Note: the PDK is modified. The flow below ran on IHP SG13G2 with a modified .lib file, in which the cells' delays, pin capacitances and power were randomly rescaled. The results are therefore not those of the original IHP SG13G2. The other PDK files (.lef, .gds, wire RC) are unchanged.

<file path="config.mk">
export PLATFORM = ihp-sg13g2
export DESIGN_NAME = alarm_snooze_controller
export DESIGN_NICKNAME = d
export VERILOG_FILES = /design/src/rtl/alarm_pkg.sv /design/src/rtl/rise_edge_detect.sv /design/src/rtl/alarm_snooze_controller.sv
export SDC_FILE = /design/constraint.sdc
export NUM_CORES = 1
export LEC_CHECK = 0
export ABC_AREA = 1
export BUFFER_PORTS_ARGS = -buffer_cell sg13g2_buf_2
export CELL_PAD_IN_SITES_DETAIL_PLACEMENT = 0
export CELL_PAD_IN_SITES_GLOBAL_PLACEMENT = 1
export CORE_UTILIZATION = 46
export CTS_BUF_LIST = sg13g2_buf_4 sg13g2_buf_8
export CTS_CLUSTER_SIZE = 5
export DETAILED_ROUTE_END_ITERATION = 6
export LIB_FILES = /design/modified/sg13g2_stdcell_typ_1p20V_25C.lib
export PLACE_DENSITY_LB_ADDON = 0.1
export RECOVER_POWER = 50
export SYNTH_ARGS = -nofsm -noshare
export SYNTH_HDL_FRONTEND = slang
export SYNTH_SLANG_ARGS = --single-unit
</file>
<file path="constraint.sdc">
create_clock -name clock_sec -period 3 [get_ports clock_sec]
set_input_delay 0.15 -clock clock_sec [delete_from_list [all_inputs] [get_ports clock_sec]]
set_output_delay 0.15 -clock clock_sec [all_outputs]
set_load 0.02 [all_outputs]
</file>
<file path="src/rtl/alarm_pkg.sv">
`default_nettype none
// ============================================================================
// Module      : alarm_pkg
// Description : Shared widths, default timing constants and ringing-FSM state
//               encoding for the alarm snooze controller.
// Revision    : 1.0 - initial release
// ============================================================================
package alarm_pkg;

   // Time-field widths shared with the upstream 12-hour timekeeping block
   localparam int HOUR_W = 4;
   localparam int MIN_W  = 6;
   localparam int SEC_W  = 6;

   localparam int RING_TIMEOUT_D = 60;
   localparam int SNOOZE_MIN_D   = 5;
   localparam int MAX_SNOOZE_D   = 3;

   localparam logic [1:0] ST_IDLE     = 2'd0;
   localparam logic [1:0] ST_RINGING  = 2'd1;
   localparam logic [1:0] ST_SNOOZING = 2'd2;

   typedef enum logic [1:0] {
      IDLE     = ST_IDLE,
      RINGING  = ST_RINGING,
      SNOOZING = ST_SNOOZING
   } alarm_state_e;

   function automatic int max_int(input int a, input int b);
      return (a > b) ? a : b;
   endfunction

endpackage
`default_nettype wire

</file>
<file path="src/rtl/rise_edge_detect.sv">
`default_nettype none
// ============================================================================
// Module      : rise_edge_detect
// Description : One-cycle pulse on the rising edge of a debounced level.
// Revision    : 1.0 - initial release
// ============================================================================
module rise_edge_detect (
   input  logic clock_sec,
   input  logic reset,
   input  logic in,
   output logic pulse
);

   logic r_in_q;

   // History resets low so a level held through reset release yields one pulse
   always_ff @(posedge clock_sec or negedge reset) begin
      if (!reset) begin
         r_in_q <= 1'b0;
      end else begin
         r_in_q <= in;
      end
   end

   assign pulse = in & ~r_in_q;

endmodule
`default_nettype wire

</file>
<file path="src/rtl/alarm_snooze_controller.sv">
`default_nettype none
// ============================================================================
// Module      : alarm_snooze_controller
// Description : Alarm ringing FSM with enable, stop, limited timed snooze,
//               ring timeout and a sticky missed-alarm flag.
// Revision    : 1.0 - initial release
// ============================================================================
module alarm_snooze_controller
   import alarm_pkg::*;
#(
   parameter int RING_TIMEOUT = RING_TIMEOUT_D,
   parameter int SNOOZE_MIN   = SNOOZE_MIN_D,
   parameter int MAX_SNOOZE   = MAX_SNOOZE_D
) (
   input  logic              clock_sec,
   input  logic              reset,
   input  logic [HOUR_W-1:0] hours,
   input  logic [MIN_W-1:0]  minutes,
   input  logic [SEC_W-1:0]  seconds,
   input  logic              am_pm,
   input  logic [HOUR_W-1:0] alarm_hour,
   input  logic [MIN_W-1:0]  alarm_minute,
   input  logic              alarm_am_pm,
   input  logic              alarm_enable,
   input  logic              snooze,
   input  logic              stop,
   output logic              alarm_ringing,
   output logic              snooze_active,
   output logic [1:0]        snooze_count,
   output logic              alarm_missed
);

   localparam int c_SNOOZE_LEN = SNOOZE_MIN * 60;
   localparam int c_RING_W     = max_int($clog2(RING_TIMEOUT), 1);
   localparam int c_SNZ_W      = max_int($clog2(c_SNOOZE_LEN), 10);

   localparam logic [c_RING_W-1:0] c_RING_LAST  = c_RING_W'(RING_TIMEOUT - 1);
   localparam logic [c_SNZ_W-1:0]  c_SNZ_LOAD   = c_SNZ_W'(c_SNOOZE_LEN - 1);
   localparam logic [1:0]          c_MAX_SNOOZE = 2'(MAX_SNOOZE);

   alarm_state_e        r_state;
   alarm_state_e        w_state_nxt;
   logic [c_RING_W-1:0] r_ring_cnt;
   logic [c_RING_W-1:0] w_ring_cnt_nxt;
   logic [c_SNZ_W-1:0]  r_snz_cnt;
   logic [c_SNZ_W-1:0]  w_snz_cnt_nxt;
   logic [1:0]          r_snooze_count;
   logic [1:0]          w_snooze_count_nxt;
   logic                r_alarm_missed;
   logic                w_alarm_missed_nxt;
   logic                w_snooze_e;
   logic                w_stop_e;
   logic                w_match;

   rise_edge_detect u_snooze_edge (
      .clock_sec (clock_sec),
      .reset     (reset),
      .in        (snooze),
      .pulse     (w_snooze_e)
   );

   rise_edge_detect u_stop_edge (
      .clock_sec (clock_sec),
      .reset     (reset),
      .in        (stop),
      .pulse     (w_stop_e)
   );

   // seconds==0 restricts the trigger to a single edge per matching minute
   assign w_match = alarm_enable
                  & (hours   == alarm_hour)
                  & (minutes == alarm_minute)
                  & (am_pm   == alarm_am_pm)
                  & (seconds == '0);

   always_comb begin
      w_state_nxt        = r_state;
      w_ring_cnt_nxt     = r_ring_cnt;
      w_snz_cnt_nxt      = r_snz_cnt;
      w_snooze_count_nxt = r_snooze_count;
      w_alarm_missed_nxt = r_alarm_missed;

      if (!alarm_enable) begin
         // Disarm overrides everything but keeps the missed flag for the user
         w_state_nxt        = IDLE;
         w_snooze_count_nxt = 2'd0;
      end else begin
         if (w_stop_e) begin
            w_alarm_missed_nxt = 1'b0;
         end

         case (r_state)
            IDLE: begin
               if (w_match) begin
                  w_state_nxt        = RINGING;
                  w_ring_cnt_nxt     = '0;
                  w_snooze_count_nxt = 2'd0;
                  w_alarm_missed_nxt = 1'b0;
               end
            end

            RINGING: begin
               if (w_stop_e) begin
                  w_state_nxt        = IDLE;
                  w_snooze_count_nxt = 2'd0;
               end else if (w_snooze_e && (r_snooze_count < c_MAX_SNOOZE)) begin
                  w_state_nxt        = SNOOZING;
                  w_snooze_count_nxt = r_snooze_count + 2'd1;
                  w_snz_cnt_nxt      = c_SNZ_LOAD;
               end else if (r_ring_cnt == c_RING_LAST) begin
                  w_state_nxt        = IDLE;
                  w_alarm_missed_nxt = 1'b1;
               end else begin
                  w_ring_cnt_nxt = r_ring_cnt + 1'b1;
               end
            end

            SNOOZING: begin
               if (w_stop_e) begin
                  w_state_nxt        = IDLE;
                  w_snooze_count_nxt = 2'd0;
               end else if (r_snz_cnt == '0) begin
                  w_state_nxt    = RINGING;
                  w_ring_cnt_nxt = '0;
               end else begin
                  w_snz_cnt_nxt = r_snz_cnt - 1'b1;
               end
            end

            default: begin
               w_state_nxt = IDLE;
            end
         endcase
      end
   end

   always_ff @(posedge clock_sec or negedge reset) begin
      if (!reset) begin
         r_state        <= IDLE;
         r_ring_cnt     <= '0;
         r_snz_cnt      <= '0;
         r_snooze_count <= 2'd0;
         r_alarm_missed <= 1'b0;
      end else begin
         r_state        <= w_state_nxt;
         r_ring_cnt     <= w_ring_cnt_nxt;
         r_snz_cnt      <= w_snz_cnt_nxt;
         r_snooze_count <= w_snooze_count_nxt;
         r_alarm_missed <= w_alarm_missed_nxt;
      end
   end

   assign alarm_ringing = (r_state == RINGING);
   assign snooze_active = (r_state == SNOOZING);
   assign snooze_count  = r_snooze_count;
   assign alarm_missed  = r_alarm_missed;

endmodule
`default_nettype wire

</file>
<file path="ihp-sg13g2_excerpts/config.mk">
# From ihp-sg13g2/config.mk (excerpt)
# A value set with ?= is a default, which the design's own settings replace.
export DONT_USE_CELLS += \
sg13g2_lgcp_1 \
sg13g2_sighold \
sg13g2_slgcp_1 \
sg13g2_dfrbp_2
export CORE_MARGIN ?= 17.5
export PLACE_DENSITY ?= 0.65
export MIN_ROUTING_LAYER    ?= Metal2
export MAX_ROUTING_LAYER    ?= Metal5
</file>
<file path="ihp-sg13g2_excerpts/tech.lef">
# From ihp-sg13g2/lef/sg13g2_tech.lef (excerpt)
LAYER Metal2
  TYPE ROUTING ;
  DIRECTION VERTICAL ;
  PITCH 0.48 ;
  WIDTH 0.20 ;
END Metal2
LAYER Metal3
  TYPE ROUTING ;
  DIRECTION HORIZONTAL ;
  PITCH 0.42 ;
  WIDTH 0.20 ;
END Metal3
LAYER Metal4
  TYPE ROUTING ;
  DIRECTION VERTICAL ;
  PITCH 0.48 ;
  WIDTH 0.20 ;
END Metal4
LAYER Metal5
  TYPE ROUTING ;
  DIRECTION HORIZONTAL ;
  PITCH 0.42 ;
  WIDTH 0.20 ;
END Metal5
# From ihp-sg13g2/lef/sg13g2_stdcell.lef (excerpt)
SITE CoreSite
  CLASS CORE ;
  SIZE 0.48 BY 3.78 ;
END CoreSite
</file>
<file path="ihp-sg13g2_excerpts/setRC.tcl">
# From ihp-sg13g2/setRC.tcl (excerpt)
# Resistance in kohm and capacitance in pF, per um of wire. Final timing uses extracted values instead.
set_layer_rc -layer Metal2 -resistance 2.53519E-03 -capacitance 1.69121E-04
set_layer_rc -layer Metal3 -resistance 1.54329E-03 -capacitance 1.82832E-04
set_layer_rc -layer Metal4 -resistance 6.31424E-04 -capacitance 1.66454E-04
set_layer_rc -layer Metal5 -resistance 6.84051E-04 -capacitance 8.57431E-05
set_wire_rc -signal -resistance 2.07259E-03 -capacitance 1.73072E-04
set_wire_rc -clock -resistance 2.48603E-03 -capacitance 1.44812E-04
</file>
<file path="ihp-sg13g2_excerpts/modified/cells.lib">
/* Modified .lib (not the original IHP SG13G2 values) */
/* An excerpt, not the whole library; the values are the modified ones that the flow read. Cells:
   for some kinds of gate, the type with the most instances after synthesis (run 1). It also covers
   part of the worst setup path after layout (run 1). Some of that path's arcs have their delay
   table, with only the index points near the path's slews and loads. The other tables are samples,
   cut to their first index points. Other cells, attributes and tables are omitted. */
/* /design/modified/sg13g2_stdcell_typ_1p20V_25C.lib (modified) */
library (sg13g2_stdcell_typ_1p20V_25C) {
  delay_model : table_lookup;
  capacitive_load_unit (1,pf);
  leakage_power_unit : "1pW";
  time_unit : "1ns";
  voltage_unit : "1V";
  input_threshold_pct_fall : 50;
  input_threshold_pct_rise : 50;
  nom_voltage : 1.2;
  output_threshold_pct_fall : 50;
  output_threshold_pct_rise : 50;
  slew_lower_threshold_pct_fall : 20;
  slew_lower_threshold_pct_rise : 20;
  slew_upper_threshold_pct_fall : 80;
  slew_upper_threshold_pct_rise : 80;
  power_lut_template (POWER_7x7ds1) {
    variable_1 : input_transition_time;
    variable_2 : total_output_net_capacitance;
  }
  lu_table_template (TIMING_DELAY_7x7ds1) {
    variable_1 : input_net_transition;
    variable_2 : total_output_net_capacitance;
  }
  power_lut_template (passive_POWER_7x1ds1) {
    variable_1 : input_transition_time;
  }
  cell (sg13g2_a21oi_1) {
    area : 9.072;
    cell_leakage_power : 101.885;
    pin (Y) {
      direction : "output";
      function : "!((A1*A2)+B1)";
      timing () {
        related_pin : "A1";
        timing_sense : negative_unate;
        timing_type : combinational;
        cell_rise (TIMING_DELAY_7x7ds1) {
          index_1 ("0.0186, 0.0966, 0.174");
          index_2 ("0.001, 0.0234, 0.039");
          values ( \
            "0.0483175, 0.184064, 0.276798", \
            "0.0748272, 0.217497, 0.310668", \
            "0.0893387, 0.245606, 0.339962" \
          );
        }
      }
    }
    pin (A1) {
      direction : "input";
      capacitance : 0.00244128;
      rise_capacitance : 0.0024186;
      fall_capacitance : 0.00246396;
    }
    pin (A2) {
      direction : "input";
      capacitance : 0.00247009;
      rise_capacitance : 0.00250761;
      fall_capacitance : 0.00243256;
    }
    pin (B1) {
      direction : "input";
      capacitance : 0.00233141;
      rise_capacitance : 0.00238853;
      fall_capacitance : 0.00227431;
    }
  }
  cell (sg13g2_and2_1) {
    area : 9.072;
    cell_leakage_power : 115.592;
    pin (X) {
      direction : "output";
      function : "(A*B)";
      timing () {
        related_pin : "A";
        timing_sense : positive_unate;
        timing_type : combinational;
        cell_rise (TIMING_DELAY_7x7ds1) {
          index_1 ("0.0186, 0.0966, 0.174");
          index_2 ("0.001, 0.0234, 0.039");
          values ( \
            "0.0576788, 0.117521, 0.155543", \
            "0.0856839, 0.146373, 0.184329", \
            "0.104062, 0.16547, 0.203622" \
          );
        }
      }
    }
    pin (A) {
      direction : "input";
      capacitance : 0.00272054;
      rise_capacitance : 0.00272248;
      fall_capacitance : 0.00271859;
    }
    pin (B) {
      direction : "input";
      capacitance : 0.00271365;
      rise_capacitance : 0.00277077;
      fall_capacitance : 0.00265653;
    }
  }
  cell (sg13g2_buf_1) {
    area : 7.2576;
    pin (X) {
      direction : "output";
      function : "A";
      timing () {
        related_pin : "A";
        timing_sense : positive_unate;
        timing_type : combinational;
        cell_rise (TIMING_DELAY_7x7ds1) {
          index_1 ("0.0186, 0.0966, 0.174");
          index_2 ("0.0234, 0.039");
          values ( \
            "0.0738016, 0.10169", \
            "0.0955059, 0.12344", \
            "0.109299, 0.13718" \
          );
        }
      }
    }
    pin (A) {
      direction : "input";
      capacitance : 0.00239919;
      rise_capacitance : 0.00243029;
      fall_capacitance : 0.00236809;
    }
  }
  cell (sg13g2_buf_4) {
    area : 14.5152;
    cell_leakage_power : 246.268;
    pin (X) {
      direction : "output";
      function : "A";
    }
    pin (A) {
      direction : "input";
      capacitance : 0.00392428;
      rise_capacitance : 0.00409075;
      fall_capacitance : 0.00375782;
    }
  }
  cell (sg13g2_dfrbpq_1) {
    area : 48.9888;
    cell_leakage_power : 469.675;
    pin (Q) {
      direction : "output";
      function : "IQ";
      timing () {
        related_pin : "CLK";
        timing_sense : non_unate;
        timing_type : rising_edge;
        cell_fall (TIMING_DELAY_7x7ds1) {
          index_1 ("0.0186, 0.0966");
          index_2 ("0.001, 0.0234, 0.039");
          values ( \
            "0.145028, 0.196571, 0.229107", \
            "0.18038, 0.232042, 0.264707" \
          );
        }
      }
    }
    pin (CLK) {
      direction : "input";
      capacitance : 0.00249271;
      rise_capacitance : 0.00267242;
      fall_capacitance : 0.00228306;
      internal_power () {
        rise_power (passive_POWER_7x1ds1) {
          index_1 ("0.0186, 0.0966");
          values ( \
            "0.0124829, 0.0120464" \
          );
        }
      }
    }
    pin (D) {
      direction : "input";
      capacitance : 0.00127766;
      rise_capacitance : 0.00126858;
      fall_capacitance : 0.00128675;
    }
    pin (RESET_B) {
      direction : "input";
      capacitance : 0.00457799;
      rise_capacitance : 0.00458693;
      fall_capacitance : 0.00457054;
    }
    ff (IQ,IQN) {
      clear : "RESET_B'";
      clocked_on : "CLK";
      next_state : "D";
    }
  }
  cell (sg13g2_inv_1) {
    area : 5.4432;
    cell_leakage_power : 43.4722;
    pin (Y) {
      direction : "output";
      function : "!(A)";
      timing () {
        related_pin : "A";
        timing_sense : negative_unate;
        timing_type : combinational;
        cell_rise (TIMING_DELAY_7x7ds1) {
          index_1 ("0.0186, 0.0966");
          index_2 ("0.001, 0.0234, 0.039");
          values ( \
            "0.0172743, 0.0713134, 0.107635", \
            "0.0334601, 0.106998, 0.144767" \
          );
        }
      }
      internal_power () {
        related_pin : "A";
        rise_power (POWER_7x7ds1) {
          index_1 ("0.0186, 0.0966, 0.174");
          index_2 ("0.001, 0.0234");
          values ( \
            "0.00206498, 0.00265544", \
            "0.00206437, 0.00232676", \
            "0.0023139, 0.002251" \
          );
        }
      }
    }
    pin (A) {
      direction : "input";
      capacitance : 0.00249468;
      rise_capacitance : 0.0025397;
      fall_capacitance : 0.00244967;
    }
  }
  cell (sg13g2_mux2_1) {
    area : 18.144;
    cell_leakage_power : 275.9;
    pin (X) {
      direction : "output";
      function : "(!S*A0)+(S*A1)";
      timing () {
        related_pin : "A0";
        timing_sense : positive_unate;
        timing_type : combinational;
        cell_rise (TIMING_DELAY_7x7ds1) {
          index_1 ("0.0186, 0.0966, 0.174");
          index_2 ("0.001, 0.0234");
          values ( \
            "0.0692086, 0.131073", \
            "0.100319, 0.162475", \
            "0.121489, 0.184428" \
          );
        }
      }
    }
    pin (A0) {
      direction : "input";
      capacitance : 0.00247469;
      rise_capacitance : 0.00251248;
      fall_capacitance : 0.00243689;
    }
    pin (A1) {
      direction : "input";
      capacitance : 0.0025673;
      rise_capacitance : 0.00260494;
      fall_capacitance : 0.00252966;
    }
    pin (S) {
      direction : "input";
      capacitance : 0.00449478;
      rise_capacitance : 0.00453597;
      fall_capacitance : 0.00445359;
    }
  }
  cell (sg13g2_nand2_1) {
    area : 7.2576;
    cell_leakage_power : 84.4954;
    pin (Y) {
      direction : "output";
      function : "!(A*B)";
    }
    pin (A) {
      direction : "input";
      capacitance : 0.00210673;
      rise_capacitance : 0.00213718;
      fall_capacitance : 0.00207628;
    }
    pin (B) {
      direction : "input";
      capacitance : 0.00217403;
      rise_capacitance : 0.0022601;
      fall_capacitance : 0.00208795;
    }
  }
  cell (sg13g2_nand2_2) {
    area : 10.8864;
    pin (Y) {
      direction : "output";
      function : "!(A*B)";
      timing () {
        related_pin : "A";
        timing_sense : negative_unate;
        timing_type : combinational;
        cell_fall (TIMING_DELAY_7x7ds1) {
          index_1 ("0.0186, 0.0966, 0.174");
          index_2 ("0.001, 0.0468");
          values ( \
            "0.0313677, 0.14519", \
            "0.0549905, 0.19197", \
            "0.0683191, 0.232603" \
          );
        }
      }
    }
    pin (A) {
      direction : "input";
      capacitance : 0.00408188;
      rise_capacitance : 0.00414948;
      fall_capacitance : 0.00401429;
    }
    pin (B) {
      direction : "input";
      capacitance : 0.00417058;
      rise_capacitance : 0.00434519;
      fall_capacitance : 0.00399598;
    }
  }
  cell (sg13g2_nor2_1) {
    area : 7.2576;
    cell_leakage_power : 87.0697;
    pin (Y) {
      direction : "output";
      function : "!(A+B)";
      timing () {
        related_pin : "B";
        timing_sense : negative_unate;
        timing_type : combinational;
        cell_rise (TIMING_DELAY_7x7ds1) {
          index_1 ("0.0186, 0.0966");
          index_2 ("0.001, 0.0234, 0.039");
          values ( \
            "0.0265828, 0.125913, 0.193483", \
            "0.0437387, 0.152391, 0.220036" \
          );
        }
        cell_fall (TIMING_DELAY_7x7ds1) {
          index_1 ("0.0186, 0.0966, 0.174");
          index_2 ("0.001, 0.0234");
          values ( \
            "0.016454, 0.0553055", \
            "0.0323974, 0.0898357", \
            "0.0409077, 0.115618" \
          );
        }
      }
      internal_power () {
        related_pin : "B";
        rise_power (POWER_7x7ds1) {
          index_1 ("0.0186, 0.0966");
          index_2 ("0.001, 0.0234, 0.039");
          values ( \
            "0.00300584, 0.00356805, 0.00357143", \
            "0.00289359, 0.00322721, 0.00327501" \
          );
        }
      }
    }
    pin (A) {
      direction : "input";
      capacitance : 0.00319271;
      rise_capacitance : 0.00316279;
      fall_capacitance : 0.00322264;
    }
    pin (B) {
      direction : "input";
      capacitance : 0.00306501;
      rise_capacitance : 0.00314241;
      fall_capacitance : 0.00298761;
    }
  }
  cell (sg13g2_o21ai_1) {
    area : 9.072;
    cell_leakage_power : 97.5128;
    pin (Y) {
      direction : "output";
      function : "!((A1+A2)*B1)";
      timing () {
        related_pin : "A1";
        timing_sense : negative_unate;
        timing_type : combinational;
        cell_rise (TIMING_DELAY_7x7ds1) {
          index_1 ("0.0186, 0.0966");
          index_2 ("0.001, 0.0234");
          values ( \
            "0.0634994, 0.212446", \
            "0.0905809, 0.24323" \
          );
        }
      }
    }
    pin (A1) {
      direction : "input";
      capacitance : 0.00286582;
      rise_capacitance : 0.00294455;
      fall_capacitance : 0.00278708;
    }
    pin (A2) {
      direction : "input";
      capacitance : 0.00283951;
      rise_capacitance : 0.00299841;
      fall_capacitance : 0.00268061;
    }
    pin (B1) {
      direction : "input";
      capacitance : 0.00272819;
      rise_capacitance : 0.00280468;
      fall_capacitance : 0.00265169;
    }
  }
  cell (sg13g2_or2_1) {
    area : 9.072;
    cell_leakage_power : 88.4691;
    pin (X) {
      direction : "output";
      function : "(A+B)";
      timing () {
        related_pin : "A";
        timing_sense : positive_unate;
        timing_type : combinational;
        cell_rise (TIMING_DELAY_7x7ds1) {
          index_1 ("0.0186, 0.0966");
          index_2 ("0.001, 0.0234, 0.039");
          values ( \
            "0.0535484, 0.116224, 0.157485", \
            "0.0888539, 0.152027, 0.193338" \
          );
        }
      }
    }
    pin (A) {
      direction : "input";
      capacitance : 0.00212313;
      rise_capacitance : 0.002115;
      fall_capacitance : 0.00213124;
    }
    pin (B) {
      direction : "input";
      capacitance : 0.00197552;
      rise_capacitance : 0.00202011;
      fall_capacitance : 0.00193093;
    }
  }
  cell (sg13g2_xnor2_1) {
    area : 14.5152;
    cell_leakage_power : 181.133;
    pin (Y) {
      direction : "output";
      function : "!(A^B)";
      timing () {
        related_pin : "A";
        timing_sense : non_unate;
        timing_type : combinational;
        cell_rise (TIMING_DELAY_7x7ds1) {
          index_1 ("0.0186, 0.0966, 0.174");
          index_2 ("0.001, 0.0234");
          values ( \
            "0.0402531, 0.137947", \
            "0.060634, 0.161751", \
            "0.0732949, 0.182312" \
          );
        }
      }
    }
    pin (A) {
      direction : "input";
      capacitance : 0.00545314;
      rise_capacitance : 0.00548533;
      fall_capacitance : 0.00542094;
    }
    pin (B) {
      direction : "input";
      capacitance : 0.00493566;
      rise_capacitance : 0.00495632;
      fall_capacitance : 0.004915;
    }
  }
}
</file>
(results with the modified .lib)
Word-level counts from Yosys, hierarchy flattened
Index checks and enable logic that the tools add are counted.
- register bits after elaboration: 23
- input bits: 33
- output and inout bits: 5
- logic and storage cells: 81
- add/sub/neg operators: 3
- order comparisons: 1
- equality and inequality tests: 20
- muxes and demuxes: 32
- bitwise operators: 8
- reduce and logical (&&, ||, !) cells: 10
- operators by type and width (kind ; count):
    10-bit 2-to-1 mux ; 4
    6-bit 2-to-1 mux ; 6
    2-bit 2-to-1 mux ; 12
    10-bit case mux with 2 select lines ; 1
    6-bit case mux with 3 select lines ; 1
    2-bit inequality test, second input constant ; 6
    2-bit case mux with 3 select lines ; 2
    10-bit logical NOT ; 1
    10-bit by 1-bit subtractor with 10-bit output, second input constant ; 1
    4-bit by 2-bit inequality test with 1-bit output, second input constant ; 2
    8-bit AND reduction ; 1
    6-bit by 1-bit adder with 6-bit output, second input constant ; 1
    1-bit bitwise AND ; 6
    6-bit == test ; 1
    6-bit == test, second input constant ; 1
    6-bit logical NOT ; 1
    6-bit AND reduction ; 1
    1-bit 2-to-1 mux ; 5
    5-bit by 2-bit inequality test with 1-bit output, second input constant ; 1
    4-bit == test ; 1
    2-bit by 1-bit inequality test with 1-bit output, second input constant ; 2
    4-bit by 1-bit inequality test with 1-bit output, second input constant ; 1
    4-bit AND reduction ; 1
    3-bit by 2-bit inequality test with 1-bit output, second input constant ; 1
    13 further kinds ; 14

Logic depth before layout (Yosys ltp)
Gate-level depths: netlist (run 1).
- word-level depth: 8
- mapped depth: 13
- gate-level depth less buffers: 13

Hierarchy
Synthesis (run 1) repeated with hierarchy kept, for this count alone.
- cell total of the unflattened synthesis: 207
- area, all modules: 2730.6 µm²
- modules (own cells, without submodules) (module ; instances ; cells each ; area each (µm²) ; seq. area each (µm²)):
    alarm_snooze_controller ; 1 ; 201 ; 2589.1 ; 1028.8
    rise_edge_detect ; 2 ; 3 ; 70.8 ; 49.0

Worst setup path after synthesis (run 1)
OpenSTA, ideal clock, no wires.
- path kind: register to register
- start: register r_snz_cnt[0]
- end: register r_snz_cnt[2]
- library setup time: 110 ps
- arrival: 824 ps
- required time: 2890 ps
- path slack: 2066 ps
- cell stages (with the launch flop): 11
- buffers on the path: 1
- clock period less this slack: 934 ps
- cell sequence: dfrbpq_1 -> nor2_2 -> nand2_2 -> nor4_2 -> nand2_2 -> nor4_2 -> nor2_1 -> nor2_2 -> buf_4 -> nor2_1 -> nor2_1
- longest elaborated chain between the ends: 4
- elaborated cells between the ends (all ways): 7
- those cells by class: add/sub (1); eq/ne (1); mux (3); reduce/logical (2)
- ends and longest elaborated chain (element ; line ; text):
    start, declared ; alarm_snooze_controller.sv:45 ; logic [c_SNZ_W-1:0] r_snz_cnt;
    start signal, assigned ; alarm_snooze_controller.sv:147 ; r_snz_cnt <= w_snz_cnt_nxt;
    10-bit by 1-bit subtractor with 10-bit output ; alarm_snooze_controller.sv:126 ; w_snz_cnt_nxt = r_snz_cnt - 1'b1;
    10-bit 2-to-1 mux ; alarm_snooze_controller.sv:122 ; end else if (r_snz_cnt == '0) begin
    10-bit 2-to-1 mux ; alarm_snooze_controller.sv:119 ; if (w_stop_e) begin
    10-bit case mux with 2 select lines ; alarm_snooze_controller.sv:92 ; case (r_state)
Parallel ways exist; a longest one is shown, timed or not. The select of a mux whose other input is x is not followed.
A chain may end at the register's enable or synchronous reset.

Worst setup path after layout (run 1)
- start: register r_snz_cnt[0]
- end: register r_snz_cnt[9]
Same word-level chain as after synthesis.

Use of the excerpt's cells after synthesis (run 1)
- cells by type (library cell ; count ; total area (µm²)):
    nor2_1 ; 41 ; 297.6
    inv_1 ; 30 ; 163.3
    dfrbpq_1 ; 23 ; 1126.7
    nand2_1 ; 18 ; 130.6
    xnor2_1 ; 9 ; 130.6
    a21oi_1 ; 7 ; 63.5
    and2_1 ; 4 ; 36.3
    o21ai_1 ; 4 ; 36.3
    nand2_2 ; 2 ; 21.8
    mux2_1 ; 1 ; 18.1
    buf_4 ; 1 ; 14.5
    or2_1 ; 1 ; 9.1
    buf_1 ; 1 ; 7.3
    types not in the excerpt (14) ; 69 ; 702.1
    all cells ; 211 ; 2757.9

Cell delays on the worst setup path of the routed design (run 1)
Loads are pin plus wire capacitance. Wire resistance can move a delay away from a plain table lookup.
- path kind: register to register
- clock arrival at the launching flip-flop: 0.1174 ns
- arc by arc (library cell ; arc ; edge in and out ; input wire delay (ns) ; input transition (ns) ; fanout ; load (pF) ; cell delay (ns)):
    dfrbpq_1 ; CLK -> Q ; rise -> fall ; 0.0000 ; 0.0269 ; 4 ; 0.0173 ; 0.1863
    nor2_2 ; A -> Y ; fall -> rise ; 0.0002 ; 0.0574 ; 3 ; 0.0127 ; 0.0658
    nand2_2 ; A -> Y ; rise -> fall ; 0.0001 ; 0.0543 ; 4 ; 0.0173 ; 0.0865
    nor4_2 ; D -> Y ; fall -> rise ; 0.0001 ; 0.0749 ; 3 ; 0.0142 ; 0.1202
    nand2_2 ; A -> Y ; rise -> fall ; 0.0000 ; 0.1324 ; 4 ; 0.0182 ; 0.1173
    nor4_2 ; D -> Y ; fall -> rise ; 0.0001 ; 0.0916 ; 2 ; 0.0105 ; 0.1069
    nor2_1 ; B -> Y ; rise -> fall ; 0.0001 ; 0.1125 ; 4 ; 0.0182 ; 0.0809
    nor2_2 ; B -> Y ; fall -> rise ; 0.0002 ; 0.0623 ; 6 ; 0.0223 ; 0.0860
    buf_1 ; A -> X ; rise -> rise ; 0.0001 ; 0.0837 ; 6 ; 0.0325 ; 0.1077
    nor2_1 ; A -> Y ; rise -> fall ; 0.0006 ; 0.0884 ; 1 ; 0.0038 ; 0.0431
    nor2_1 ; B -> Y ; fall -> rise ; 0.0000 ; 0.0268 ; 1 ; 0.0018 ; 0.0322
- arrival: 1.1519 ns
- required time: 3.0100 ns
- path slack: 1.8581 ns

(results with the modified .lib)
==> results.sh, run 1 <==
export IMPL_dp_hpwl_um=3990
export IMPL_max_freq_ghz=0.876
export IMPL_pin_count=38
export IMPL_worst_path_max_delay_cell="sg13g2_dfrbpq_1"
export IMPL_tritoncts_num_sinks=23
export IMPL_synthToLayoutAreaGrowth_pct=15.5
export IMPL_leakagePower_nw=187
export IMPL_routedLengthmetal2_um=2610
export IMPL_setup_worst_path_end_class="flip-flop"
export IMPL_route_detailed_vias_per_inst=5.25
export IMPL_cp_start_kind="flip-flop"
export IMPL_fp_coreArea_um2=5810
export IMPL_netlist_area_um2=2760
export IMPL_max_vdd_ir_drop_mv=1.17
export IMPL_crit_top_cell="sg13g2_nor2_1"
export IMPL_detailedRoute_firstIterationViolations=69
export IMPL_synth_net_count=244
export IMPL_power_mw=0.645
export IMPL_cts_htree_levels=2
export IMPL_start_util_pct=47.5
export IMPL_groute_usage_overall_pct=5.61
export IMPL_metal3RoutedLength_um=2180
export IMPL_routability_cong=0.451
export IMPL_antenna_found_initial=0
export IMPL_postCtsResizedCells=0
export IMPL_finalHoldWorstSlack_ps=99.5
export IMPL_p_per_area_nw_per_um2=203
export IMPL_slew_limit_headroom_pct=92.5
export IMPL_worst_hold_path_type="in2reg"
export IMPL_antenna_left=0
export IMPL_root_buffer="sg13g2_buf_4"
export IMPL_min_period_over_period_pct=38.1
export IMPL_grt_remaining_overflow=0
export IMPL_clk_pin_slew_ps=30
export IMPL_pins_over_their_fanout_limit=0
export IMPL_final_hold_violation_count=0
export IMPL_wl_metal4_um=47
export IMPL_finalSetupViolations=0
export IMPL_slew_violations=0
export IMPL_hold_buffers=0
export IMPL_worst_tran_pin_value_ps=188
export IMPL_yosys_warnings=1
export IMPL_fp_dieW_um=112
export IMPL_grt_pass1_wl_um=7770
export IMPL_placement_io_buffers=37
export IMPL_cp_data_required_time_ps=3010
export IMPL_yosysSeqAreaShare_pct=40.9
export IMPL_number_of_nets_at_the_end_of_the_flow=292
export IMPL_cp_arrival_ps=1150
export IMPL_tap_cell_count=0
export IMPL_cts_path_max_buffers=2
export IMPL_fin_worst_skew_ps=3.01
export IMPL_worstPathCellList="nor2_2 > nand2_2 > nor4_2 > nand2_2 > nor4_2 > nor2_1 > nor2_2 > buf_1 > nor2_1 > nor2_1"
export IMPL_max_cap_viol_count=0
export IMPL_post_route_drc_count=0
export IMPL_status="finished clean"
export IMPL_synth_seq_cells=23
export IMPL_critPathKind="reg2reg"
export IMPL_synth_cells=211
export IMPL_die_y_um=112
export IMPL_floorplan_die_area_um2=12600
export IMPL_avgRoutedWirePerCell_um=18.8
export IMPL_unrepaired_setup_endpoints_after_global_routing="false"
export IMPL_totalWireLength_um=4840
export IMPL_cts_tree="built"
export IMPL_detailroute_via_count=1355
export IMPL_tritoncts_num_buffers=5
export IMPL_detailedRoute_firstPassIterationCount=4
export IMPL_critical_path_max_fanout=6
export IMPL_final_layout_size_suffix_gt1_share_pct=19.0
export IMPL_row_count=20
export IMPL_fillCellCount=365
export IMPL_worst_skew_pair_latency_ps=120
export IMPL_post_cts_repair_setup_buffers=0
export IMPL_final_min_clock_period_ps=1140
export IMPL_post_synth_cell_area_avg_um2=13.1
export IMPL_synth_lib_cells_used_distinct=27
export IMPL_antenna_cells=0
export IMPL_critical_path_max_stage_delay_ps=190
export IMPL_largest_net_degree_at_the_start_of_global_routing=9
export IMPL_tns_ps=0
export IMPL_grt_pass1_vias=1328
-- power by group --
part / switching, mW / internal, mW
Clock: 0.0643 / 0.0740
Combinational: 0.0155 / 0.0244
Sequential: 0.000831 / 0.466
-- logic make-up after synthesis --
logic type	Yosys count	share of synthesized area, %
AOI/OAI and AO/OA	14	5.00
buffers and inverters	33	7.04
xor gates and xnor gates	13	6.84
and+or+nand+nor	127	39.6
DFF	23	40.9
muxes	1	0.658
-- cell usage in the layout (no fill, tap or decap), types with 2 or more instances in the layout --
master           netlist  layout
sg13g2_buf_4           1       5
sg13g2_nor4_2          2       2
sg13g2_xor2_1          4       4
sg13g2_nor2b_1        19      19
sg13g2_buf_1           1      10
sg13g2_and2_1          4       4
sg13g2_xnor2_1         9       9
sg13g2_nor3_1         31      31
sg13g2_nor2b_2         2       2
sg13g2_a21oi_1         7       7
sg13g2_nand2_2         2       2
sg13g2_nor2_2          3       3
sg13g2_buf_2           1      34
sg13g2_dfrbpq_1       23      23
sg13g2_nand2_1        18      18
sg13g2_o21ai_1         4       4
sg13g2_inv_1          30      31
sg13g2_nor2_1         41      41
-- cell usage after synthesis --
cell type	count	area (um^2)
sg13g2_inv_1	30	163
sg13g2_nand3b_1	1	12.7
sg13g2_a21oi_1	7	63.5
sg13g2_nor3_1	31	281
sg13g2_nor2_2	3	32.7
sg13g2_nor2b_1	19	172
sg13g2_nand2b_1	1	9.07
sg13g2_xnor2_1	9	131
sg13g2_a21oi_2	1	14.5
sg13g2_xor2_1	4	58.1
sg13g2_a22oi_1	1	10.8
sg13g2_a21o_1	1	12.7
sg13g2_dfrbpq_1	23	1130
sg13g2_or2_1	1	9.07
sg13g2_o21ai_1	4	36.3
sg13g2_nor4_2	2	43.5
sg13g2_nand2_1	18	131
sg13g2_nand2_2	2	21.8
sg13g2_nand3_1	1	9.07
sg13g2_mux2_1	1	18.1
sg13g2_nor2b_2	2	25.4
sg13g2_buf_1	1	7.26
sg13g2_nor2_1	41	298
sg13g2_nand4_1	1	10.9
sg13g2_buf_2	1	9.07
sg13g2_and2_1	4	36.3
sg13g2_buf_4	1	14.5
-- metrics by stage --
step / instances / cell area, um^2 / setup slack [ps] / util, %
finish: 258 / 3190 / 1860 / 54.9
global route: 258 / 3190 / 1710 / 54.9
CTS: 258 / 3190 / 1850 / 55.0
detailed placement: 252 / 3110 / 1850 / 53.6
global placement: 252 / 3110 / 1900 / 53.6
floorplan: 211 / 2760 / 2070 / -
-- layer usage --
metal   share of wire (%)  GRT usage (%)
Metal2                 54           14.2
Metal3                 45           8.87
Metal4               0.97              0
Metal5                  0              0
-- flip-flops by register name, summed over array words and instances (netlist names) --
register,flops
u_stop_edge.r_in_q,1
snooze_count,2
r_snz_cnt,10
alarm_missed,1
r_ring_cnt,6
u_snooze_edge.r_in_q,1
r_state,2
-- critical path: cells and delay by family, from the launching register on --
family / cells / cell delay, ps
buffers and inverters: 1 / 110
AND/OR/NAND/NOR: 9 / 750
flip-flops: 1 / 190
-- layout make-up --
type	count	area (um^2)	share of cell area, %
Inverter	30	163	5.13
Multi-Input combinational cell	155	1440	45.1
Timing Repair Buffer	44	381	12.0
Sequential cell	23	1130	35.4
Clock inverter	1	5.44	0.171
Clock buffer	5	72.6	2.28
-- path summary, 6_finish.rpt --
path / to / cells after the start / startpoint / slack, ps
max reg2reg: r_snz_cnt[9] / 10 / r_snz_cnt[0] / 1860
max: r_snz_cnt[9] / 10 / r_snz_cnt[0] / 1860
min reg2reg: r_snz_cnt[6] / 2 / r_snz_cnt[6] / 300
min in group asynchronous: r_snz_cnt[5] / 2 / reset / 310
min: u_snooze_edge.r_in_q / 1 / snooze / 100
max in group asynchronous: r_ring_cnt[2] / 3 / reset / 2510
(Power assumes the default switching activity.)
==> inputs of run 2 (changes only) <==
ABC_AREA = 0   (was 1)
CORE_UTILIZATION = 39   (was 46)
clock period = 0.9 ns   (was 3 ns; I/O delays follow)
(results with the modified .lib)
==> run 2 against run 1 <==
The run now ends with negative setup slack unresolved. Critical path depth down 3. Global-route usage about the same. Core utilization up 0.33 points. Largest power group unchanged. Largest cell class unchanged. First-iteration DRC count down 51%. Sequential cell count unchanged. Worst setup slack worse by 1900 ps. Worst hold slack better by 52 ps.
==> results.sh, run 2 <==
export IMPL_status="complete, but fails checks"
export IMPL_failing_checks="negative setup slack"
export IMPL_fillCellCount=363
export IMPL_pin_count=38
export IMPL_tritoncts_num_buffers=5
export IMPL_root_buffer="sg13g2_buf_4"
export IMPL_start_util_pct=41.7
export IMPL_fp_coreArea_um2=6060
export IMPL_die_y_um=116
export IMPL_grt_pass1_wl_um=8620
export IMPL_setup_reg_to_reg_worst_slack_ps=-60
export IMPL_clk_pin_slew_ps=30
export IMPL_synth_seq_cells=23
export IMPL_cp_arrival_ps=980
export IMPL_synth_lib_cells_used_distinct=30
export IMPL_finalSetupViolations=15
export IMPL_hold_path_startpoint="alarm_enable"
export IMPL_area_of_the_multi_input_gates_um2=1320
export IMPL_grt_pass1_vias=1493
export IMPL_worstReg2RegStart="r_snz_cnt[3]"
export IMPL_largest_net_degree_at_the_start_of_global_routing=9
export IMPL_antenna_left=0
export IMPL_yosys_warnings=1
export IMPL_sw_frac_of_total_pct=14.7
export IMPL_synth_top_cell_area_share_pct=44.6
export IMPL_fin_worst_skew_ps=4.11
export IMPL_min_period_over_period_pct=107
export IMPL_netlist_top_cells_area="sg13g2_dfrbpq_1 45%, sg13g2_xor2_1 6.3%, sg13g2_o21ai_1 6.1%, sg13g2_nand2_1 4.3%, sg13g2_nor2_1 4.3%"
export IMPL_largest_reg_flops=10
export IMPL_synthToLayoutAreaGrowth_pct=32.4
export IMPL_yosysSeqAreaShare_pct=44.6
export IMPL_antenna_cells=0
export IMPL_detailedRoute_firstIterationViolations=34
export IMPL_p_per_area_nw_per_um2=703
export IMPL_leakagePower_nw=197
export IMPL_synthMostInstantiatedCell="sg13g2_dfrbpq_1"
export IMPL_worst_path_max_delay_cell="sg13g2_dfrbpq_1"
export IMPL_floorplan_die_area_um2=13300
export IMPL_grt_remaining_overflow=0
export IMPL_max_vdd_ir_drop_mv=5.55
export IMPL_groute_usage_overall_pct=5.59
export IMPL_postLayoutCoreUtil_pct=55.2
export IMPL_metal3RoutedLength_um=2270
export IMPL_placement_io_buffers=37
export IMPL_mostFrequentLayoutCell="sg13g2_buf_1"
export IMPL_critical_path_max_stage_delay_ps=170
export IMPL_number_of_nets_at_the_end_of_the_flow=293
export IMPL_top_layer_used="Metal4"
export IMPL_max_freq_ghz=1.04
export IMPL_top_register="r_snz_cnt"
export IMPL_netlist_area_um2=2530
export IMPL_tap_cell_count=0
export IMPL_switching_power_mw=0.346
export IMPL_routability_cong=0.581
export IMPL_cp_data_required_time_ps=910
export IMPL_commonest_cells_after_routing_fill_and_taps_aside="48 x sg13g2_buf_1, 40 x sg13g2_buf_2, 22 x sg13g2_dfrbpq_1"
export IMPL_post_synth_top_area_cell="sg13g2_dfrbpq_1"
export IMPL_final_min_clock_period_ps=962
export IMPL_r2r_cells=7
export IMPL_fp_dieW_um=116
export IMPL_cts_tree="built"
export IMPL_layout_top_registers="r_snz_cnt: 10 flops, r_ring_cnt: 6 flops"
export IMPL_worst_hold_path_type="in2reg"
export IMPL_final_hold_violation_count=0
export IMPL_post_synth_most_frequent_cells="23 x sg13g2_dfrbpq_1, 17 x sg13g2_o21ai_1, 15 x sg13g2_nand2_1, 15 x sg13g2_nor2_1, 14 x sg13g2_inv_1"
export IMPL_unrepaired_setup_endpoints_after_global_routing="true"
export IMPL_post_route_drc_count=0
export IMPL_postLayoutSetupSlackWorst_ps=-62.4
export IMPL_final_layout_size_suffix_gt1_share_pct=23.6
export IMPL_route_detailed_vias_per_inst=5.51
export IMPL_synth_net_count=199
export IMPL_avgRoutedWirePerCell_um=20.6
export IMPL_wl_metal4_um=97
export IMPL_antenna_found_initial=0
export IMPL_post_synth_cell_area_avg_um2=15.2
export IMPL_share_of_power_burned_in_the_clock_network_pct=19.7
export IMPL_cts_path_max_buffers=2
export IMPL_row_count=20
export IMPL_worst_skew_pair_latency_ps=120
export IMPL_pins_over_their_fanout_limit=0
export IMPL_critical_path_max_fanout=7
export IMPL_cp_start_kind="flip-flop"
export IMPL_worst_tran_pin_value_ps=182
export IMPL_setup_worst_path_end_class="flip-flop"
export IMPL_detailedRoute_firstPassIterationCount=4
export IMPL_slew_limit_headroom_pct=92.7
export IMPL_worstPathCellList="nor4_2 > nand4_1 > a22oi_1 > buf_2 > buf_1 > nor3_1 > a21o_1"
export IMPL_power_sequential_fraction_pct=69.5
export IMPL_critPathKind="reg2reg"
export IMPL_synth_cells=166
export IMPL_r2r_end="r_snz_cnt[3]"
export IMPL_pre_cts_ws_ps=-65.3
export IMPL_whs_endpoint="alarm_missed"
export IMPL_dp_hpwl_um=4290
export IMPL_totalWireLength_um=5340
export IMPL_hold_path_cell_count=3
export IMPL_slew_violations=0
export IMPL_synth_ff_type="sg13g2_dfrbpq_1"
export IMPL_routedLengthmetal2_um=2970
export IMPL_cell_internal_pwr_mw=2.01
export IMPL_comb_power_share_pct=10.8
export IMPL_tritoncts_num_sinks=23
export IMPL_cts_htree_levels=2
export IMPL_timing_critical_path_from="r_snz_cnt[3]"
export IMPL_detailroute_via_count=1426
export IMPL_max_cap_viol_count=0
export IMPL_final_seq_area_um2=1130
## run 2: cell count changes after synthesis, moves of 5 or more
cell and delta:
sg13g2_nor3_1 -26, sg13g2_nor2b_1 -15, sg13g2_a22oi_1 +5, sg13g2_xor2_1 +7, sg13g2_o21ai_1 +13, sg13g2_inv_1 -16
sg13g2_nand2b_1 +5, sg13g2_nor2_1 -26, sg13g2_xnor2_1 -9
## run 2: logic make-up (layout without fill, tap and decap cells)
group	count (synthesis)	after routing	synth area share, %
simple gates	74	74	28.4
compound gates	41	41	16.5
flops	23	23	44.6
buf+inv	17	110	4.24
xor+xnor	11	11	6.32
## run 2: metal layers
layer	vias to the layer above	GRT usage, %
Metal3	17	8.91
Metal2	633	14.1
Metal1	776	-
Metal5	-	0
Metal4	0	0
## run 2: worst max-delay path by stage
| stage | end | slack [ps] | depth (start not counted) |
|---|---|---|---|
| floorplan | r_ring_cnt[1] | 4 | 5 |
| global placement | r_snz_cnt[4] | -20 | 7 |
| detailed placement | r_snz_cnt[4] | -70 | 7 |
| CTS | r_snz_cnt[4] | -50 | 7 |
| global route | r_snz_cnt[3] | -120 | 7 |
| finish | r_snz_cnt[3] | -60 | 7 |
## run 2: critical path: cells and delay by family, from the launching register on
family                 cells  cell delay, ps
DFF                        1             170
AOI/OAI and AO/OA          2             230
and+or+nand+nor            3             330
buffers and inverters      2             140
## run 2: power by group through the flow
stage / clock, mW / combinational (mW) / sequential [mW]
finish: 0.463 / 0.255 / 1.63
global route: 0.521 / 0.281 / 1.64
floorplan: 0 / 0.112 / 1.65
global placement: 0 / 0.239 / 1.65
detailed placement: 0 / 0.248 / 1.65
CTS: 0.477 / 0.255 / 1.63
## run 2: final cells by class
class,instances,area share [%]
clock buffer,5,2.17
clock inverter,1,0.163
inverter,14,2.33
multi-input combinational,126,39.4
sequential,23,33.7
timing repair buffer,90,22.2
## run 2: per-stage QoR
step | TNS, ps | area (um^2) | hold WS, ps | power [mW] | instances
after floorplan | 0 | 2530 | 75.3 | 1.76 | 166
after global placement | -172 | 3160 | 116 | 1.88 | 244
after detailed placement | -515 | 3160 | 117 | 1.89 | 244
after CTS | -327 | 3310 | 107 | 2.37 | 256
after global routing | -1410 | 3350 | 160 | 2.44 | 259
final | -357 | 3350 | 151 | 2.35 | 259
## run 2: timing repair
| item | CTS | global route |
|---|---|---|
| endpoints found under the setup margin | 16 | 17 |
| endpoints found under the hold margin | 2 | 0 |
| pin swaps | 7 | 5 |
| resized for setup | 3 | 6 |
| hold buffers | 2 | 0 |
| setup buffers | 4 | 3 |
==> inputs of run 3 (changes only) <==
CORE_ASPECT_RATIO = 0.6   (was unset)
(results with the modified .lib)
==> run 3 against run 2 <==
The run still ends with negative setup slack unresolved. Core utilization fell by 0.79 points. Fmax shrank 0.37%. Combinational power increased by 5%.
==> results.sh, run 3 (synthesis gave the netlist of run 2 again) <==
export IMPL_status="complete, but fails checks"
export IMPL_failing_checks="negative setup slack"
export IMPL_setup_worst_path_end_class="flip-flop"
export IMPL_postLayoutSetupSlackWorst_ps=-66.1
export IMPL_synthToLayoutAreaGrowth_pct=34.4
export IMPL_cts_path_max_buffers=2
export IMPL_worst_skew_pair_latency_ps=120
export IMPL_cell_internal_pwr_mw=2.01
export IMPL_final_hold_violation_count=0
export IMPL_worst_tran_pin_value_ps=155
export IMPL_totalWireLength_um=5690
export IMPL_fillCellCount=373
export IMPL_avgRoutedWirePerCell_um=21.8
export IMPL_power_mw=2.36
export IMPL_power_sequential_fraction_pct=69.2
export IMPL_grt_pass1_wl_um=9350
export IMPL_final_layout_size_suffix_gt1_share_pct=24.1
export IMPL_die_y_um=97.4
export IMPL_top_register="r_snz_cnt"
export IMPL_mostFrequentLayoutCell="sg13g2_buf_1"
export IMPL_switching_power_mw=0.349
export IMPL_grt_pass1_vias=1548
export IMPL_antenna_found_initial=0
export IMPL_detailedRoute_firstPassIterationCount=4
export IMPL_cts_tree="built"
export IMPL_detailroute_via_count=1431
export IMPL_cp_arrival_ps=980
export IMPL_floorplan_die_area_um2=13500
export IMPL_fp_coreArea_um2=6240
export IMPL_postLayoutCellArea_um2=3400
export IMPL_fp_dieW_um=139
export IMPL_slew_limit_headroom_pct=93.8
export IMPL_clk_pin_slew_ps=30
export IMPL_max_freq_ghz=1.04
export IMPL_leakagePower_nw=207
export IMPL_cp_data_required_time_ps=910
export IMPL_number_of_nets_at_the_end_of_the_flow=295
export IMPL_groute_usage_overall_pct=6.21
export IMPL_row_count=16
export IMPL_largest_net_degree_at_the_start_of_global_routing=9
export IMPL_unrepaired_setup_endpoints_after_global_routing="true"
export IMPL_sw_frac_of_total_pct=14.8
export IMPL_cts_htree_levels=2
export IMPL_placement_io_buffers=37
export IMPL_detailedRoute_firstIterationViolations=72
export IMPL_detailed_place_area_um2=3200
export IMPL_grt_remaining_overflow=0
export IMPL_layout_top_registers="r_snz_cnt: 10 flops, r_ring_cnt: 6 flops"
export IMPL_pin_count=38
export IMPL_max_cap_viol_count=0
export IMPL_pre_cts_ws_ps=-68.2
export IMPL_final_min_clock_period_ps=966
export IMPL_route_detailed_vias_per_inst=5.48
export IMPL_critical_path_max_fanout=7
export IMPL_finalHoldWorstSlack_ps=148
export IMPL_worst_hold_path_type="in2async"
export IMPL_p_per_area_nw_per_um2=696
export IMPL_tap_cell_count=0
export IMPL_routability_cong=0.571
export IMPL_commonest_cells_after_routing_fill_and_taps_aside="49 x sg13g2_buf_1, 40 x sg13g2_buf_2, 22 x sg13g2_dfrbpq_1"
export IMPL_max_vdd_ir_drop_mv=5.80
export IMPL_antenna_left=0
export IMPL_largest_reg_flops=10
export IMPL_fin_worst_skew_ps=3.78
export IMPL_antenna_cells=0
export IMPL_dp_hpwl_um=4620
export IMPL_post_route_drc_count=0
export IMPL_comb_power_share_pct=11.4
export IMPL_start_util_pct=40.5
export IMPL_min_period_over_period_pct=107
export IMPL_root_buffer="sg13g2_buf_4"
export IMPL_dp_cells=248
export IMPL_finalSetupViolations=17
export IMPL_critPathKind="reg2reg"
export IMPL_cp_start_kind="flip-flop"
export IMPL_slew_violations=0
export IMPL_tritoncts_num_sinks=23
export IMPL_pins_over_their_fanout_limit=0
export IMPL_layoutNonFillerInstCount=261
export IMPL_share_of_power_burned_in_the_clock_network_pct=19.4
export IMPL_tritoncts_num_buffers=5
run 3: power by group through the flow:
stage               Sequential (mW)  Clock (mW)  Combinational [mW]
floorplan                      1.65           0               0.112
global placement               1.64           0               0.247
detailed placement             1.64           0               0.255
CTS                            1.63       0.474               0.264
global route                   1.64       0.513               0.296
finish                         1.63       0.460               0.269
run 3: repair_timing:
action	in CTS	in global routing
gates resized for setup	6	3
setup buffers	3	3
hold buffers	2	0
pin swaps	10	5
endpoints found under the hold margin	2	0
setup endpoints to repair	16	19
run 3: per-layer routing:
layer,vias to the layer above,global-route usage [%],wire (um)
Metal1,783,-,-
Metal3,15,11.8,3140
Metal5,-,0,0
Metal4,0,0,122
Metal2,633,13.1,2430
run 3: layout make-up:
cell class                      instances  area (um^2)  area share (%)
Clock buffer                            5         72.6            2.14
Clock inverter                          1         5.44           0.160
Inverter                               14         76.2            2.24
Multi-Input combinational cell        126         1340            39.4
Sequential cell                        23         1130            33.2
Timing Repair Buffer                   92          775            22.8
run 3: worst max-delay path, stage by stage (launching register included):
cell	delay (ps)
sg13g2_dfrbpq_2	170
sg13g2_nor4_2	130
sg13g2_nand4_1	170
sg13g2_a22oi_1	130
sg13g2_buf_2	80
sg13g2_buf_8	50
sg13g2_nor3_1	20
sg13g2_a21o_1	100
run 3: per-stage QoR:
step	setup TNS [ps]	util (%)
3_5_place_dp	-699	51.3
2_1_floorplan	0	-
3_3_place_gp	-105	51.3
4_1_cts	-260	54.0
6_report	-475	54.4
5_1_grt	-1760	54.4
run 3: worst paths after layout:
path,from,end,slack (ps),cells past startpoint
setup / recovery,r_snz_cnt[4],r_snz_cnt[3],-70,7
max in group asynchronous,reset,r_state[1],520,3
hold reg to reg,r_snz_cnt[9],r_snz_cnt[9],250,1
min in group clock_sec,alarm_enable,alarm_missed,150,3
hold / removal,reset,r_ring_cnt[4],150,1
setup reg to reg,r_snz_cnt[4],r_snz_cnt[3],-70,7
